## config.mk

```make
export PLATFORM = asap7
export DESIGN_NAME = serial_subtractor
export DESIGN_NICKNAME = d
export VERILOG_FILES = /design/src/rtl/serial_subtractor_pkg.sv /design/src/rtl/full_subtractor.sv /design/src/rtl/serial_subtractor.sv
export SDC_FILE = /design/constraint.sdc
export NUM_CORES = 1
export LEC_CHECK = 0
export ABC_AREA = 1
export BUFFER_PORTS_ARGS = -buffer_cell BUFx2_ASAP7_75t_R
export CORE_MARGIN = 1
export CORE_UTILIZATION = 51
export CORNER = WC
export DETAILED_ROUTE_END_ITERATION = 12
export GPL_ROUTABILITY_DRIVEN = 0
export PLACE_DENSITY = 0.83
export SLEW_MARGIN = 25
export SYNTH_ARGS = -nofsm -noshare
export SYNTH_HDL_FRONTEND = slang
export SYNTH_SLANG_ARGS = --single-unit
```

## constraint.sdc

```tcl
# times in ps, capacitances in fF
create_clock -name clk -period 320 [get_ports clk]
set_input_delay 0 -clock clk [delete_from_list [all_inputs] [get_ports clk]]
set_output_delay 0 -clock clk [all_outputs]
set_load 0.5 [all_outputs]
```

## src/rtl/serial_subtractor_pkg.sv

```systemverilog
// Shared definitions for the bit-serial subtractor: FSM state encodings and
// the default operand width.
package serial_subtractor_pkg;

  localparam int DEFAULT_WIDTH = 5;
  localparam int MIN_WIDTH     = 2;
  localparam int MAX_WIDTH     = 16;

  typedef enum logic [1:0] {
    ST_IDLE  = 2'd0,
    ST_SHIFT = 2'd1,
    ST_DONE  = 2'd2
  } state_t;

  // Counter wide enough to hold WIDTH itself, so the last-bit index never wraps.
  function automatic int cnt_width(input int width);
    return $clog2(width) + 1;
  endfunction

endpackage

```

## src/rtl/full_subtractor.sv

```systemverilog
// One-bit full subtractor cell: d = x - y - bin, with borrow out bo.
module full_subtractor (
  input  logic x,
  input  logic y,
  input  logic bin,
  output logic d,
  output logic bo
);

  assign d  = x ^ y ^ bin;
  assign bo = (~x & y) | (~(x ^ y) & bin);

endmodule

```

## src/rtl/serial_subtractor.sv

```systemverilog
// Bit-serial unsigned subtractor: one full-subtractor cell plus a borrow flop
// computes {bout, diff} = a - b over WIDTH cycles, LSB first.
module serial_subtractor
  import serial_subtractor_pkg::*;
#(
  parameter int WIDTH = DEFAULT_WIDTH
) (
  input  logic             clk,
  input  logic             rst,
  input  logic             start,
  input  logic [WIDTH-1:0] a,
  input  logic [WIDTH-1:0] b,
  output logic             ready,
  output logic             done,
  output logic [WIDTH-1:0] diff,
  output logic             bout
);

  localparam int             CW       = cnt_width(WIDTH);
  localparam logic [CW-1:0]  LAST_BIT = CW'(WIDTH - 1);

  if (WIDTH < MIN_WIDTH || WIDTH > MAX_WIDTH) begin : g_width_check
    $error("serial_subtractor: WIDTH out of range 2..16");
  end

  state_t           state;
  state_t           state_next;
  logic [WIDTH-1:0] a_sh;
  logic [WIDTH-1:0] b_sh;
  logic [WIDTH-1:0] work;
  logic [CW-1:0]    cnt;
  logic             br;
  logic             bit_d;
  logic             bit_bo;
  logic             accept;
  logic             last_bit;

  full_subtractor u_cell (
    .x   (a_sh[0]),
    .y   (b_sh[0]),
    .bin (br),
    .d   (bit_d),
    .bo  (bit_bo)
  );

  assign accept   = ready & start;
  assign last_bit = (cnt == LAST_BIT);

  // NOTE: every output of this block gets a default before the case statement;
  // a path that leaves one unassigned would infer a latch.
  always_comb begin
    state_next = state;
    ready      = 1'b0;
    done       = 1'b0;
    case (state)
      ST_IDLE: begin
        ready = 1'b1;
        if (start) state_next = ST_SHIFT;
      end
      ST_SHIFT: begin
        if (last_bit) state_next = ST_DONE;
      end
      ST_DONE: begin
        ready      = 1'b1;
        done       = 1'b1;
        state_next = start ? ST_SHIFT : ST_IDLE;
      end
      default: state_next = ST_IDLE;
    endcase
  end

  // NOTE: sequential state uses non-blocking assignments so every flop samples
  // the pre-edge values regardless of statement order.
  always_ff @(posedge clk or posedge rst) begin
    if (rst) state <= ST_IDLE;
    else     state <= state_next;
  end

  // NOTE: the operand shift registers are plain flops, not a memory, so they
  // are cleared on reset along with everything else; an aborted operation
  // leaves no stale bits behind.
  always_ff @(posedge clk or posedge rst) begin
    if (rst) begin
      a_sh <= '0;
      b_sh <= '0;
      work <= '0;
      cnt  <= '0;
      br   <= 1'b0;
      diff <= '0;
      bout <= 1'b0;
    end else if (accept) begin
      a_sh <= a;
      b_sh <= b;
      work <= '0;
      cnt  <= '0;
      br   <= 1'b0;
    end else if (state == ST_SHIFT) begin
      a_sh <= a_sh >> 1;
      b_sh <= b_sh >> 1;
      work <= {bit_d, work[WIDTH-1:1]};
      br   <= bit_bo;
      cnt  <= cnt + 1'b1;
      // Visible result only changes on the final bit, so diff stays stable
      // for the whole operation and after done drops.
      if (last_bit) begin
        diff <= {bit_d, work[WIDTH-1:1]};
        bout <= bit_bo;
      end
    end
  end

endmodule

```

==> flow_summary.json, run 1 <==
{
  "crit_arrival_ps": 311,
  "cp_slowest_cell": "DFFASRHQNx1",
  "cp-end-kind": "output port",
  "setup_viol": 0,
  "drtIter0Drc": 17,
  "finalCritPeriodShare_pct": 97.2,
  "die_y_um": 8.13,
  "multi_input_area_um2": 7.22,
  "cp_num_cells": 3,
  "path_max_fanout": 3,
  "finalPower_mw": 0.375,
  "max_freq_mhz": 3220,
  "pre_cts_ws_ps": -11.8,
  "r2r_slack_ps": 13,
  "dieArea_um2": 66.1,
  "setup_tns_ps": 0,
  "start_util_pct": 52.9,
  "avgRoutedWirePerCell_um": 1.36,
  "yosysUniqueCellTypes": 24,
  "hold_ws_ps": -1.77,
  "grt_pass1_vias": 1319,
  "cts_made_buffers": 3,
  "synthTopCellsByArea": "DFFASRHQNx1, OAI21x1, AOI22x1, INVx1, OAI22x1",
  "insertion_delay_ps": 80,
  "violations": "negative hold slack",
  "reg2regPathDepth": 4,
  "yosys_register_bits": 27,
  "via_per_inst": 5.37,
  "cp_common_cell": "BUFx3",
  "clockBufferDepth": 2,
  "finalHoldViolations": 5,
  "p_leak_nw": 229,
  "syn2layout_area_growth_pct": 36.7,
  "critPathKind": "flop to output port",
  "yosysWarnings": 1,
  "grt_pass1_wl_um": 578,
  "drtAntennaViolNets": 0,
  "crit_required_ps": 320,
  "io_buffers": 20,
  "cts.clk_slew.worst_paths_ps": 79,
  "seqCellArea_um2": 10.2,
  "grt-ovfl-total": 0,
  "htreeDepth": 1,
  "cp_top_family": "flip-flops",
  "crit_end": "done",
  "grt_usage_pct": 6.75,
  "period_minus_slack_ps": 311,
  "cts.sinks": 27,
  "status": "finished, violations left",
  "final_area_um2": 26.2,
  "syn_avg_cell_area_um2": 0.167,
  "fill_cells": 184,
  "crit_chain": "BUFx3 -> NOR2x1 -> BUFx3",
  "layout-drive-gt1-share_pct": 37.7,
  "reg2reg_to": "work[4]",
  "reg2reg_from": "br",
  "slew_viol_final": 0,
  "start_kind": "flop",
  "relSlewSlack_pct": 43.2,
  "ioPinCount": 21,
  "firstDrtPassIters": 3,
  "mappedNetlistArea_um2": 19.2,
  "synth_area_leader_cell": "DFFASRHQNx1",
  "synth_top_area_share_pct": 53.4,
  "num_rows": 22,
  "synth_cells": 115,
  "peakVddDrop_v": 0.00577,
  "worstHoldPathType": "input pin to async pin",
  "worst_pin_slew_ps": 182,
  "cap_violations": 0,
  "routed_wl_um": 337,
  "finalNetCount": 219,
  "power.density_mw_per_mm2": 14300,
  "fin_ws_ps": 9.01,
  "ys_seq_area_share_pct": 53.4,
  "rsz0062_at_grt": "true",
  "vias": 1331,
  "cp_slowest_stage_delay_ps": 135,
  "core_region_area_um2": 36.2,
  "grt_start_max_net_pins": 28,
  "num_antenna_cells": 0,
  "cts_tree": "built",
  "dp_hpwl_um": 233,
  "critPathLaunch": "state[1]",
  "place_area_um2": 23.1,
  "cp_num_buf_inv": 2,
  "drc_errors": 0,
  "clockRootBuffer": "BUFx2",
  "dieWidth_um": 8.13,
  "fin_skew_ps": 9.90
}
[power breakdown]
group	total, mW	internal [mW]	switching, mW	leakage, nW
clock network	0.0353	0.00972	0.0256	4.95
logic	0.195	0.0812	0.114	165
registers	0.145	0.121	0.0236	59.6
total	0.375	0.212	0.163	229
[layer usage]
layer / vias up / global-route usage [%] / routed length [µm]
M2: 743 / 13.9 / 117
M4: 9 / 2.31 / 27
M7: - / 0 / 0
M3: 55 / 14.4 / 184
M1: 524 / - / -
M5: 0 / 2.23 / 8
M6: 0 / 0 / 0
[state kept, by name, summed over array words and instances (netlist names)]
signal  flops
state       2
cnt         4
diff        5
br          1
bout        1
a_sh        5
work        4
b_sh        5
[worst min-delay path: stages]
cell and delay (ps):
BUFx2 23, BUFx2 26, INVx1 10, BUFx2 85
[kinds of logic (layout without fill, tap and decap cells)]
family                     Yosys count  in the layout  share of synthesized area (%)
buffers and inverters               28             91                           8.98
AOI/OAI and AO/OA                   40             40                           26.5
and+or+nand+nor                     18             18                           9.82
DFF                                 27             27                           53.4
other                                1             27                          0.228
adders and majority gates            1              1                           1.07
[cell usage after synthesis]
master / n
INVx2: 1
BUFx12f: 1
DFFASRHQNx1: 27
OAI21x1: 19
INVx4: 1
AO22x1: 2
NOR2x1: 7
AND3x1: 2
NAND3x1: 1
AOI22x1: 8
AO21x1: 2
OA21x2: 2
AOI211x1: 1
NOR2x2: 2
BUFx6f: 1
NAND2x1: 3
TIEHIx1: 1
OAI22x1: 6
NAND2x2: 2
INVx1: 22
FAx1: 1
INVx6: 1
BUFx3: 1
AND2x2: 1
[final cells by class]
cell class | count | share of cell area (%)
tie | 27 | 4.51
clock inverter | 1 | 0.445
timing repair buffer | 62 | 18.0
tap | 44 | 4.90
sequential | 27 | 39.1
clock buffer | 3 | 0.835
inverter | 25 | 4.68
multi-input combinational | 59 | 27.6
[layout by cell type (no fill, tap or decap), types with 2 or more instances in the layout]
cell type | Yosys | layout
INVx1 | 22 | 22
AO21x1 | 2 | 2
BUFx2 | 0 | 60
OAI21x1 | 19 | 19
AND3x1 | 2 | 2
NAND2x1 | 3 | 2
NAND2x2 | 2 | 3
AO22x1 | 2 | 2
INVx6 | 1 | 2
NOR2x2 | 2 | 2
NOR2x1 | 7 | 7
OA21x2 | 2 | 2
BUFx3 | 1 | 3
TIEHIx1 | 1 | 27
DFFASRHQNx1 | 27 | 27
AOI22x1 | 8 | 8
OAI22x1 | 6 | 6
BUFx6f | 1 | 2
[per-stage QoR]
| stage | cells | utilization [%] |
|---|---|---|
| 6_report | 248 | 72.2 |
| 5_1_grt | 248 | 72.2 |
| 4_1_cts | 247 | 72.0 |
| 3_5_place_dp | 209 | 63.8 |
| 3_3_place_gp | 209 | 63.8 |
| 2_1_floorplan | 141 | - |
[how the worst min path moves through the flow]
stage / startpoint / to / slack, ps / depth (start not counted)
final: rst / a_sh[1] / -2 / 4
after global placement: a[0] / a_sh[0] / 35 / 3
after floorplan: a[3] / a_sh[3] / 7 / 2
after detailed placement: b[0] / b_sh[0] / 36 / 3
after CTS: rst / a_sh[1] / 0.7 / 4
after global routing: rst / a_sh[1] / 2 / 4
[what timing repair did]
item	4_1_cts	5_1_grt
setup buffers	1	1
hold buffers	33	0
pin swaps	0	0
endpoints found under the hold margin	44	0
resized for setup	2	1
setup endpoints to repair	22	3
Note: power is estimated with default switching activity, not from simulation.
==> run 2, diff against run 1 <==
--- a/config.mk
+++ b/config.mk
@@ -6,7 +6,7 @@
 export NUM_CORES = 1
 export LEC_CHECK = 0
 export ABC_AREA = 1
-export BUFFER_PORTS_ARGS = -buffer_cell BUFx2_ASAP7_75t_R
+export BUFFER_PORTS_ARGS = -buffer_cell BUFx3_ASAP7_75t_R
 export CORE_MARGIN = 1
 export CORE_UTILIZATION = 51
 export CORNER = WC
==> run 2 against run 1 <==
Net effect:
- the flow now finishes without violations
- sequential power about the same
- clock-buffer cell count increased by 1
- setup slack got worse by 3.6 ps
- via count grew 1.7%
- sequential share of layout area fell by 1.0 points
- core utilization rose by 2.0 points
- clock power decreased by 8.5%
- global-route usage is 0.17 points higher
- clock skew fell by 2.1 ps
- combinational power grew 7%
- flip-flop and latch count is the same
- final cell count is 2.8% higher
- critical endpoint is now work[4]
==> flow_summary.json, run 2 (synthesis results as in run 1) <==
{
  "grt_pass1_vias": 1423,
  "ioPinCount": 21,
  "p_leak_nw": 244,
  "peakVddDrop_v": 0.00515,
  "worst_pin_slew_ps": 130,
  "reg_top3": "a_sh x5, b_sh x5, diff x5",
  "start_util_pct": 52.9,
  "max_freq_mhz": 3180,
  "grt_usage_pct": 6.92,
  "clockBufferDepth": 2,
  "layout-drive-gt1-share_pct": 39.8,
  "final_common_cell": "BUFx2",
  "slew_viol_final": 0,
  "avgRoutedWirePerCell_um": 1.34,
  "drtAntennaViolNets": 0,
  "grt_pass1_wl_um": 599,
  "crit_arrival_ps": 358,
  "crit_required_ps": 363,
  "cts_made_buffers": 3,
  "dieWidth_um": 8.13,
  "io_buffers": 20,
  "rsz0062_at_grt": "true",
  "routed_wl_um": 342,
  "via_per_inst": 5.31,
  "cp_slowest_cell": "DFFASRHQNx1",
  "setup_viol": 0,
  "dieArea_um2": 66.1,
  "pwr-share-comb_pct": 54.0,
  "dp_hpwl_um": 236,
  "relSlewSlack_pct": 59.3,
  "finalHoldViolations": 0,
  "clockRootBuffer": "BUFx2",
  "vias": 1354,
  "finalCritPeriodShare_pct": 98.3,
  "drc_errors": 0,
  "cap_violations": 0,
  "cts_tree": "built",
  "cts.sinks": 27,
  "start_kind": "flop",
  "finalPower_mw": 0.385,
  "fin_skew_ps": 7.79,
  "critPathKind": "flop to flop",
  "intPower_mw": 0.220,
  "grt_start_max_net_pins": 17,
  "final_cell_mix": "BUFx2, DFFASRHQNx1, TIEHIx1, BUFx3, INVx1",
  "path_max_fanout": 7,
  "status": "finished, final reports clean",
  "fill_cells": 173,
  "grt-ovfl-total": 0,
  "die_y_um": 8.13,
  "num_rows": 22,
  "period_minus_slack_ps": 315,
  "setup_tns_ps": 0,
  "cp-end-kind": "flop",
  "crit_chain": "BUFx3 -> NAND2x2 -> INVx2 -> NOR2x2 -> INVx5 -> OAI22x1",
  "htreeDepth": 1,
  "cp_slowest_stage_delay_ps": 108,
  "worstHoldPathType": "input pin to flop",
  "seq_power_share_pct": 37.6,
  "cts.clk_slew.worst_paths_ps": 68,
  "clock_power_share_pct": 8.4,
  "power.density_mw_per_mm2": 14300,
  "core_region_area_um2": 36.2,
  "firstDrtPassIters": 2,
  "power.net_switching_mw": 0.164,
  "num_antenna_cells": 0,
  "drtIter0Drc": 26,
  "utilization_pct": 74.2,
  "insertion_delay_ps": 75,
  "p_sw_share_pct": 42.7,
  "syn2layout_area_growth_pct": 40.4,
  "hold_ws_ps": 3.84,
  "finalNetCount": 226
}
-- run 2: changes by cell type in the layout (fill, tap and decap cells not counted), sizes merged --
cell | before | now
BUF | 65 | 72
-- run 2: what timing repair did --
item | CTS | global route
gates resized for setup | 1 | 3
hold buffers | 35 | 0
setup endpoints to repair | 20 | 9
hold endpoints to repair | 24 | 0
pin swaps | 0 | 1
gates cloned | 0 | 1
setup buffers | 2 | 3
-- run 2: final cells by class --
class / instances / area, µm² / share of cell area, %
Tap cell: 44 / 1.28 / 4.77
Tie cell: 27 / 1.18 / 4.39
Multi-Input combinational cell: 59 / 7.22 / 26.8
Clock buffer: 4 / 0.292 / 1.08
Sequential cell: 27 / 10.2 / 38.0
Timing Repair Buffer: 68 / 5.37 / 19.9
Timing Repair inverter: 1 / 0.0875 / 0.325
Inverter: 25 / 1.24 / 4.61
-- run 2: power by group through the flow --
stage | Clock (mW) | Sequential (mW) | Combinational (mW)
detailed placement | 0 | 0.151 | 0.185
global placement | 0 | 0.150 | 0.182
finish | 0.0323 | 0.145 | 0.208
global route | 0.0346 | 0.147 | 0.219
floorplan | 0 | 0.148 | 0.157
CTS | 0.0326 | 0.145 | 0.199
-- run 2: critical path: cells and delay by family, from the launching register on --
family	cells	cell delay, ps
DFF	1	108
buffers and inverters	3	90
and+or+nand+nor	2	57
AOI/OAI and AO/OA	1	24
-- run 2: path summary, 6_finish.rpt --
kind | start | endpoint | slack [ps] | cells after the start
setup / recovery | state[0] | work[4] | 5 | 6
hold / removal | start | cnt[3] | 4 | 6
setup reg to reg | state[0] | work[4] | 5 | 6
hold reg to reg | b_sh[1] | b_sh[1] | 80 | 1
max in group asynchronous | rst | bout | 179 | 6
min in group asynchronous | rst | a_sh[4] | 19 | 5
-- run 2: per-stage QoR --
stage	instance area, µm²	setup WS (ps)	cells
3_3_place_gp	23.5	0.880	210
4_1_cts	26.6	8.46	251
3_5_place_dp	23.5	-7.14	210
5_1_grt	26.9	-2.03	255
2_1_floorplan	20.3	-20.7	141
6_report	26.9	5.40	255
-- run 2: per-layer routing --
metal / global-route usage [%] / up-vias / routed length (µm)
M1: - / 538 / -
M2: 13.9 / 741 / 114
M3: 15.3 / 63 / 192
M4: 2.25 / 12 / 25
M5: 2.10 / 0 / 10
M6: 0 / 0 / 0
M7: 0 / - / 0
==> run 3, diff against run 2 <==
--- a/config.mk
+++ b/config.mk
@@ -5,14 +5,14 @@
 export SDC_FILE = /design/constraint.sdc
 export NUM_CORES = 1
 export LEC_CHECK = 0
-export ABC_AREA = 1
+export ABC_AREA = 0
 export BUFFER_PORTS_ARGS = -buffer_cell BUFx3_ASAP7_75t_R
 export CORE_MARGIN = 1
 export CORE_UTILIZATION = 51
 export CORNER = WC
 export DETAILED_ROUTE_END_ITERATION = 12
 export GPL_ROUTABILITY_DRIVEN = 0
-export PLACE_DENSITY = 0.83
+export PLACE_DENSITY = 0.84
 export SLEW_MARGIN = 25
 export SYNTH_ARGS = -nofsm -noshare
 export SYNTH_HDL_FRONTEND = slang
==> run 3 against run 2 <==
Net effect:
- the flow now finishes with violations (negative setup slack)
- die area down 1.4%
- clock power up 27%
- power up 4.8%
- sequential power up 3%
- largest power group unchanged
==> flow_summary.json, run 3 <==
{
  "vias": 1531,
  "num_antenna_cells": 0,
  "drc_errors": 0,
  "slew_viol_final": 0,
  "yosysMostFrequentCell": "DFFASRHQNx1",
  "synth_ff_type": "DFFASRHQNx1",
  "setup_viol": 13,
  "seq_power_share_pct": 37.2,
  "cp_num_cells": 4,
  "synth_compound_gate_area_share_pct": 19.9,
  "core_region_area_um2": 35.6,
  "synth_top_area_share_pct": 54.5,
  "r2r_slack_ps": -14,
  "ys_top_cells_by_count": "DFFASRHQNx1, INVx1, AND3x1",
  "synthArstFlopShare_pct": 100,
  "rsz0062_at_grt": "true",
  "num_rows": 22,
  "cts_tree": "built",
  "cp_num_buf_inv": 1,
  "io_buffers": 20,
  "synthTopCellsByArea": "DFFASRHQNx1, AO221x1, AND3x1, INVx1, OAI22x1",
  "worstHoldPathType": "input pin to async pin",
  "synth_fa_ha_area_share_pct": 1.09,
  "yosysWarnings": 1,
  "finalNetCount": 230,
  "peakVddDrop_v": 0.00530,
  "cts.clk_slew.worst_paths_ps": 71,
  "syn2layout_area_growth_pct": 42.8,
  "die_y_um": 8.07,
  "worst_pin_slew_ps": 180,
  "yosysUniqueCellTypes": 29,
  "yosys_register_bits": 27,
  "dp_cells": 214,
  "reg2regPathDepth": 4,
  "m2_length_um": 131,
  "dieArea_um2": 65.1,
  "grt_pass1_wl_um": 641,
  "grt_usage_pct": 7.57,
  "fin_skew_ps": 8.65,
  "drtIter0Drc": 52,
  "power.density_mw_per_mm2": 15000,
  "grt_start_max_net_pins": 28,
  "routed_wl_um": 395,
  "grt-ovfl-total": 0,
  "via_per_inst": 5.91,
  "utilization_pct": 75.4,
  "cp_slowest_stage_delay_ps": 124,
  "finalCritPeriodShare_pct": 104,
  "power.net_switching_mw": 0.145,
  "synth_comb_area_leader": "compound AO/OA/AOI/OAI gates",
  "mappedNetlistArea_um2": 18.8,
  "grt_pass1_vias": 1398,
  "synth-simple-area-share_pct": 13.0,
  "ys_seq_area_share_pct": 54.5,
  "synth-xor-area-share_pct": 0.853,
  "intPower_mw": 0.258,
  "cp-end-kind": "flop",
  "crit_end": "cnt[2]",
  "period_minus_slack_ps": 334,
  "firstDrtPassIters": 4,
  "max_freq_mhz": 2990,
  "clockRootBuffer": "BUFx2",
  "p_leak_nw": 253,
  "reg2reg_from": "state[0]",
  "relSlewSlack_pct": 43.6,
  "dieWidth_um": 8.07,
  "start_kind": "flop",
  "critPathKind": "flop to flop",
  "reg_top3": "a_sh x5, b_sh x5, diff x5",
  "path_max_fanout": 3,
  "cts_made_buffers": 3,
  "wl_m3_um": 211,
  "clock_power_share_pct": 10.2,
  "fin_ws_ps": -14.3,
  "crit_chain": "BUFx3 -> OR4x1 -> XNOR2x2 -> AND2x2",
  "dp_hpwl_um": 243,
  "insertion_delay_ps": 76,
  "cp_slowest_cell": "DFFASRHQNx1",
  "final_common_cell": "BUFx2",
  "cp_top_family": "flip-flops",
  "reg2reg_to": "cnt[2]",
  "critPathLaunch": "state[0]",
  "clockBufferDepth": 2,
  "wl_m4_um": 37,
  "start_util_pct": 52.8,
  "syn_avg_cell_area_um2": 0.158,
  "violations": "negative setup slack",
  "synth_area_leader_cell": "DFFASRHQNx1",
  "finalHoldViolations": 0,
  "stdcell_count": 259,
  "htreeDepth": 1,
  "cts.sinks": 27,
  "hold_ws_ps": 1.58,
  "crit_arrival_ps": 386,
  "ioPinCount": 21,
  "final_cell_mix": "BUFx2, DFFASRHQNx1, TIEHIx1, BUFx3, INVx1",
  "pre_cts_ws_ps": 0.714,
  "setup_tns_ps": -57.0,
  "drtAntennaViolNets": 0,
  "cap_violations": 0,
  "synth_cells": 119,
  "p_sw_share_pct": 36.0,
  "status": "finished, violations left",
  "avgRoutedWirePerCell_um": 1.53,
  "layout-drive-gt1-share_pct": 44.7,
  "pwr-share-comb_pct": 52.6,
  "crit_required_ps": 372
}
-- run 3: cell count changes in the layout (fill, tap and decap cells not counted), moves of 3 or more --
cell / change
OAI21x1: -17
AND3x1: +9
AOI22x1: -8
AO221x1: +7
AOI21x1: +4
NOR2x1: -4
AO32x1: +3
-- run 3: per-layer routing --
layer	vias to the layer above	global-route usage, %	share of wire [%]
M2	821	16.1	33
M5	0	2.45	3.8
M4	25	1.83	9.4
M1	561	-	-
M3	124	16.5	53
M6	0	0	0
M7	-	0	0
-- run 3: logic make-up (layout without fill, tap and decap cells) --
| family | after synthesis | in the layout |
|---|---|---|
| buffers and inverters | 32 | 102 |
| AOI/OAI and AO/OA | 31 | 31 |
| DFF | 27 | 27 |
| and+or+nand+nor | 26 | 26 |
| adders and majority gates | 1 | 1 |
| other | 1 | 27 |
| xor gates and xnor gates | 1 | 1 |
-- run 3: worst min-delay path by stage --
| stage | cells after the start | slack, ps | from | endpoint |
|---|---|---|---|---|
| 2_1_floorplan | 1 | 11 | b[2] | b_sh[2] |
| 3_3_place_gp | 2 | 35 | b[2] | b_sh[2] |
| 3_5_place_dp | 2 | 35 | b[2] | b_sh[2] |
| 4_1_cts | 4 | 0.4 | a[0] | a_sh[0] |
| 5_1_grt | 4 | 4 | start | b_sh[4] |
| 6_report | 4 | 2 | rst | cnt[3] |
-- run 3: metrics by stage --
step                      power [mW]  area (µm²)
after CTS                      0.393        26.5
after global placement         0.330        23.2
after floorplan                0.301        20.0
after detailed placement       0.334        23.2
after global routing           0.416        26.8
final                          0.403        26.8
-- run 3: area by class of cell --
class | count | area [µm²]
fillers | 163 | 8.76
flip-flops and latches | 27 | 10.2
tie cells | 27 | 1.18
well taps | 44 | 1.28
inverters | 24 | 1.20
multi-input cells | 59 | 6.62
clock buffers | 4 | 0.423
repair buffers | 74 | 5.90
-- run 3: repair_timing --
action                                  in CTS  in global routing
pin swaps                                    3                 14
setup buffers                                6                  2
endpoints found under the hold margin       45                  1
endpoints found under the setup margin       5                 17
gates resized for setup                      1                  6
hold buffers                                32                  1
-- run 3: tightest hold or removal path, cell delays in order --
cell   delay (ps)
BUFx2          23
BUFx3          24
INVx1           9
BUFx2          84
-- run 3: power groups by stage --
stage / combinational, mW / sequential, mW / clock [mW]
floorplan: 0.148 / 0.152 / 0
global placement: 0.178 / 0.152 / 0
detailed placement: 0.182 / 0.152 / 0
CTS: 0.201 / 0.150 / 0.0415
global route: 0.221 / 0.152 / 0.0431
finish: 0.212 / 0.150 / 0.0410
